===== config.mk =====
export PLATFORM = ihp-sg13g2
export DESIGN_NAME = fp32_ieee_pack_stream
export DESIGN_NICKNAME = d
export VERILOG_FILES = /design/src/rtl/fp32_ieee_pack_stream.sv
export SDC_FILE = /design/constraint.sdc
export NUM_CORES = 1
export LEC_CHECK = 0
export BUFFER_PORTS_ARGS = -buffer_cell sg13g2_buf_2
export CAP_MARGIN = 15
export CELL_PAD_IN_SITES_DETAIL_PLACEMENT = 1
export CELL_PAD_IN_SITES_GLOBAL_PLACEMENT = 1
export CORE_MARGIN = 30
export CORE_UTILIZATION = 45
export CTS_CLUSTER_DIAMETER = 80
export DETAILED_ROUTE_END_ITERATION = 8
export PLACE_DENSITY_LB_ADDON = 0.12
export REMOVE_ABC_BUFFERS = 1
export SLEW_MARGIN = 20
export SYNTH_ARGS = -nofsm -noshare
export SYNTH_HDL_FRONTEND = slang
export SYNTH_SLANG_ARGS = --single-unit

===== constraint.sdc =====
create_clock -name clk -period 1.4 [get_ports clk]
set_input_delay 0.07 -clock clk [delete_from_list [all_inputs] [get_ports clk]]
set_output_delay 0.07 -clock clk [all_outputs]
set_load 0.05 [all_outputs]

===== src/rtl/fp32_ieee_pack_stream.sv =====
// Two-stage valid/ready stage packing 34-bit internal floats into IEEE-754 binary32 words with sticky flags.
// Build option: define FP32_PACK_FTZ_EN to flush subnormal inputs to signed zero.
module fp32_ieee_pack_stream (
  input  logic        clk,
  input  logic        rst,
  input  logic        in_valid,
  output logic        in_ready,
  input  logic [33:0] in_data,
  output logic        out_valid,
  input  logic        out_ready,
  output logic [31:0] out_data,
  output logic [2:0]  flags,
  input  logic        flags_clr
);

  localparam int unsigned OUT_W  = 32;
  localparam int unsigned EXP_W  = 8;
  localparam int unsigned FRAC_W = 23;
  localparam int unsigned FLAG_W = 3;

  localparam logic [OUT_W-1:0] QNAN = 32'h7FC0_0000;

  typedef enum logic [1:0] {
    CLS_ZERO = 2'd0,
    CLS_PASS = 2'd1,
    CLS_INF  = 2'd2,
    CLS_NAN  = 2'd3
  } cls_e;

  logic              v1_q, v1_d;
  logic [OUT_W-1:0]  d1_q, d1_d;
  cls_e              cls1_q, cls1_d;
  logic              v2_q, v2_d;
  logic [OUT_W-1:0]  out_q, out_d;
  logic [FLAG_W-1:0] fl2_q, fl2_d;
  logic [FLAG_W-1:0] flags_q, flags_d;

  logic              adv1, adv2;
  cls_e              cls_in;
  logic [OUT_W-1:0]  pk;
  logic [FLAG_W-1:0] pk_fl;
  logic              s1_sign;
  logic [EXP_W-1:0]  s1_exp;
  logic [FRAC_W-1:0] s1_frac;

  // Handshake, class decode, packing and flag accumulation
  always_comb begin
    adv2    = !v2_q | out_ready;
    adv1    = !v1_q | adv2;
    cls_in  = CLS_NAN;
    pk      = '0;
    pk_fl   = '0;
    v1_d    = v1_q;
    d1_d    = d1_q;
    cls1_d  = cls1_q;
    v2_d    = v2_q;
    out_d   = out_q;
    fl2_d   = fl2_q;
    flags_d = flags_q;
    s1_sign = d1_q[31];
    s1_exp  = d1_q[30:23];
    s1_frac = d1_q[22:0];

    case (in_data[33:32])
      2'b00:   cls_in = CLS_ZERO;
      2'b01:   cls_in = (in_data[30:23] == 8'hFF) ? CLS_INF : CLS_PASS;
      2'b10:   cls_in = CLS_INF;
      default: cls_in = CLS_NAN;
    endcase

    if (adv1) begin
      v1_d = in_valid;
      if (in_valid) begin
        d1_d   = in_data[31:0];
        cls1_d = cls_in;
      end
    end

    case (cls1_q)
      CLS_ZERO: pk = {s1_sign, 31'b0};
      CLS_PASS: begin
        pk = d1_q;
        if (s1_exp == '0 && s1_frac != '0) begin
          pk_fl[2] = 1'b1;
`ifdef FP32_PACK_FTZ_EN
          pk = {s1_sign, 31'b0};
`endif
        end
      end
      CLS_INF: begin
        pk       = {s1_sign, 8'hFF, 23'b0};
        pk_fl[1] = 1'b1;
      end
      default: begin
        pk       = QNAN;
        pk_fl[0] = 1'b1;
      end
    endcase

    if (adv2) begin
      v2_d = v1_q;
      if (v1_q) begin
        out_d = pk;
        fl2_d = pk_fl;
      end
    end

    // Clear takes priority over a same-cycle flagging transfer
    if (flags_clr)
      flags_d = '0;
    else if (v2_q && out_ready)
      flags_d = flags_q | fl2_q;
  end

  always_ff @(posedge clk) begin
    if (rst) begin
      v1_q    <= 1'b0;
      d1_q    <= '0;
      cls1_q  <= CLS_ZERO;
      v2_q    <= 1'b0;
      out_q   <= '0;
      fl2_q   <= '0;
      flags_q <= '0;
    end else begin
      v1_q    <= v1_d;
      d1_q    <= d1_d;
      cls1_q  <= cls1_d;
      v2_q    <= v2_d;
      out_q   <= out_d;
      fl2_q   <= fl2_d;
      flags_q <= flags_d;
    end
  end

  assign in_ready  = adv1;
  assign out_valid = v2_q;
  assign out_data  = out_q;
  assign flags     = flags_q;

endmodule


# Word-level counts from Yosys, hierarchy flattened

Index checks and enable logic that the tools add are counted.

Register bits after elaboration: 74
Bits of input ports: 39
Output and inout port bits: 37
Logic and storage cells: 34

Equal/unequal tests: 5
Muxes and demuxes: 7
Bitwise logic cells: 3
Reductions and logical operators: 12

Operator list:

| cell                                           | number |
|---|---|
| case mux 32 bit (3 select lines)               | 1 |
| nonzero test 23 bit                            | 1 |
| == test 8 bit (second input constant)          | 1 |
| logical NOT 8 bit                              | 1 |
| case mux 2 bit (3 select lines)                | 1 |
| == test 2 x 1 -> 1 bit (second input constant) | 2 |
| == test 2 bit (second input constant)          | 2 |
| logical NOT 2 bit                              | 2 |
| 2-to-1 mux 1 bit                               | 4 |
| AND reduction 2 bit                            | 2 |
| OR 3 bit                                       | 1 |
| OR reduction 3 bit                             | 1 |
| logical AND 1 bit                              | 2 |
| logical NOT 1 bit                              | 2 |
| 2-to-1 mux 2 bit                               | 1 |
| OR 1 bit                                       | 2 |
| OR reduction 2 bit                             | 1 |

# Longest topological paths before layout

Depth in word-level cells: 4
Mapped depth: 6
Depth with buffers taken out: 4

# Worst setup path before layout

No wires, ideal clock.

Kind: register -> register
Start: register v2_q (netlist: out_valid)
End: register d1_q[26]
Library setup time: 0.127 ns
Arrival: 1.311 ns
Data required time: 1.273 ns
Setup slack: -0.038 ns
Cell stages (with the launch flop): 6
Path buffers: 1
Period minus slack after synthesis: 1.438 ns
Cell sequence: dfrbpq_1 -> nand3b_1 -> nand2_2 -> buf_8 -> nand2_2 -> a21oi_2

Cells in the longest elaborated chain, start to end: 4

RTL lines:

| item                                 | line | RTL |
|---|---|---|
| start: declaration                   | 33   | `logic v2_q, v2_d;` |
| start signal: assignment             | 128  | `v2_q <= v2_d;` |
| logical NOT 1 bit                    | 48   | `adv2 = !v2_q \| out_ready;` |
| OR 1 bit                             | 48   |  |
| OR 1 bit                             | 49   | `adv1 = !v1_q \| adv2;` |
| net in_ready                         | 7    | `output logic in_ready,` |
| AND reduction 2 bit (no source line) | n/a  |  |
| end signal: assignment               | 118  | `d1_q <= '0;` |
| end signal: assignment               | 126  | `d1_q <= d1_d;` |
| end: declaration                     | 31   | `logic [OUT_W-1:0] d1_q, d1_d;` |

The timed path passes the listed nets, and every way through them passes these cells.
A chain may end at the register's enable or synchronous reset.

# Worst setup path after layout

Start: register v2_q (netlist: out_valid)
End: register d1_q[26]

Cells in the longest elaborated chain, start to end: 4

RTL lines:

| item                                 | line |
|---|---|
| logical NOT 1 bit                    | 48 |
| OR 1 bit                             | 48 |
| OR 1 bit                             | 49 |
| AND reduction 2 bit (no source line) | n/a |

Every way passes these cells.

==> summary.txt <==
Slew Limit Fails = 0
Routed Metal3 length = 6180 µm
ANT cells = 0
post-synthesis sequential area ratio = 0.570
Critical Path End Type = flip-flop
failing checks = max-fanout violations
row count = 31
Setup Crit Path Kind = reg2reg
min cycle time layout = 1180 ps
Starting Density = 0.458
Final Hold Vio Count = 0
post-synthesis xor/xnor area fraction = 0
Compound-Gate Fraction of Synth Area = 0.131
Final setup viols = 0
Hold Path Cell Cnt = 3
final worst-path setup slack = 216 ps
Metal4 Wirelength = 107 µm
pre-CTS WS = 255 ps
die area = 32000 µm²
Placer Congestion = 0.506
number of gates resized after cts = 0
DR top layer = Metal4
nets = 613
most frequent cell after synthesis = dfrbpq_1
largest net degree at the start of global routing = 17
total congestion overflow = 0
PortBufs = 75
HPWL Detailed = 11100 µm
vias in the first global route = 3370
initial antenna violation count = 0
Yosys top cell by area = dfrbpq_1
Avg Cell Area, Syn = 17.9 µm²
Synth Flop Type = dfrbpq_1
mux contribution to synthesized area = 0
die height = 179 µm
Syn. warnings = 1
total number of vias = 2963
Tap Cells = 0
worst slew pin tran = 265 ps
DRC violations left = 0
max_cap viols = 0
CTS tree = built
DR vias/cell = 5.13
Final Util = 0.620
Worst-Skew Late Latency = 330 ps
Tot Pwr = 4.85 mW
Synth Instances = 355
Slew HR = 0.894
worst r2r path cells = 6
crit path launch type = flip-flop
first-pass GRT wire length = 22500 µm
simple-gate share of the synthesized area = 0.244
share of layout cells above drive strength 1 = 0.279
RSZ-0062 raised after global routing = false
# IOs = 76
total core area = 13900 µm²
area grow syn2layout = 35.3%
Lkg Pwr = 326 nW
drt wl/cell = 25.0 µm
max-fanout violation count = 1
Mapped Area = 6360 µm²
setup TNS = 0 ps
H-tree Lvls = 4
Hold Crit Class = in2reg
Yosys cell types = 23
Setup Skew = 3.27 ps
largest family of logic cells by synthesized area = simple AND/OR/NAND/NOR gates
clk buf depth = 2
Worst-path clk slew = 30 ps
root buffer cell = buf_4
arrival time worst endpoint = 1380 ps
synth cell count leaders = dfrbpq_1 (74), nand2_1 (64), a21oi_1 (42)
drt first pass iters = 4
final period utilization = 0.845
VDD IR max = 9.10 mV
GRT Overall Usage = 0.0635
Pwr Density = 563 nW/µm²
Max Fclk = 845 MHz
top-area cell type share of the netlist area = 0.570
CP required = 1600 ps
clock sinks = 74
largest cells by area after synthesis = dfrbpq_1 (57%), nand2_1 (7.3%), a21oi_2 (6.8%)
1st-iter DRT viols = 129
status = finished, violations left
number of synthesized register bits = 74
number of routed nets with antenna violations = 0
Worst Path Max Fanout = 8
drt total wl = 14500 µm
die width = 179 µm
Num CTS Buffers = 17
Metal2 wire length = 8160 µm
==> worst max-delay path, stage by stage (launching register included) <==
cell and delay [ps]:
dfrbpq_1 210, nand3b_1 200, nand2_2 180, buf_8 130, buf_1 160, nand2_2 90, a21oi_2 80
==> path summary, 6_finish.rpt <==
| path | start | to | slack [ps] |
|---|---|---|---|
| hold reg to reg | flags[2] | flags[2] | 290 |
| setup / recovery | out_valid | d1_q[26] | 220 |
| hold / removal | in_data[33] | cls1_q[1] | 20 |
| setup reg to reg | out_valid | d1_q[26] | 220 |
==> sequential cells by signal, indices dropped and copies added (netlist names) <==
signal	flops
cls1_q	2
out_valid	1
out_data	32
flags	3
v1_q	1
fl2_q	3
d1_q	32
==> placed cells by master, fill, tap and decap left out, drive strengths merged <==
master         n
o21ai          2
a21oi         72
or3            1
nand3         24
dlygate4sd3   35
nor2b          1
nand3b         3
or2            3
tiehi         74
nand4          4
nor3          16
buf          136
and2          11
inv            9
nand2         95
nor2          11
nand2b         1
nor4           6
dfrbpq        74
==> layer usage <==
metal   vias up  track usage
Metal3       19       0.0958
Metal4        0     0.000845
Metal5        -            0
Metal2     1312        0.165
Metal1     1632            -
==> where the power goes <==
group          switching, mW  internal [mW]
logic                  0.230          0.172
registers             0.0384           2.95
clock network          0.583          0.873
==> per-stage QoR <==
step / instance area, µm² / cells / hold slack (ps)
after global routing: 8610 / 578 / 19.8
after CTS: 8610 / 578 / 10.6
after floorplan: 6560 / 401 / 120
after global placement: 7610 / 520 / 208
final: 8610 / 578 / 19.0
after detailed placement: 7610 / 520 / 214
==> kinds of logic (layout without fill, tap and decap cells) <==
kind of cell,count (synthesis),in the layout
compound gates,74,74
buf+inv,30,180
flops,74,74
other cells,1,74
simple gates,176,176
==> area by class of cell <==
class                      count  area (µm²)
fill                         920        5290
sequential                    74        3630
multi-input combinational    250        2380
timing repair buffer         154        1620
tie                           74         537
clock buffer                  17         392
clock inverter                 6        32.7
inverter                       3        16.3
==> repair_timing <==
| item | 4_1_cts | 5_1_grt |
|---|---|---|
| endpoints found under the setup margin | 0 | 0 |
| hold buffers | 35 | 0 |
| endpoints found under the hold margin | 37 | 0 |
| setup buffers | 0 | 0 |
(Power assumes the default switching activity.)
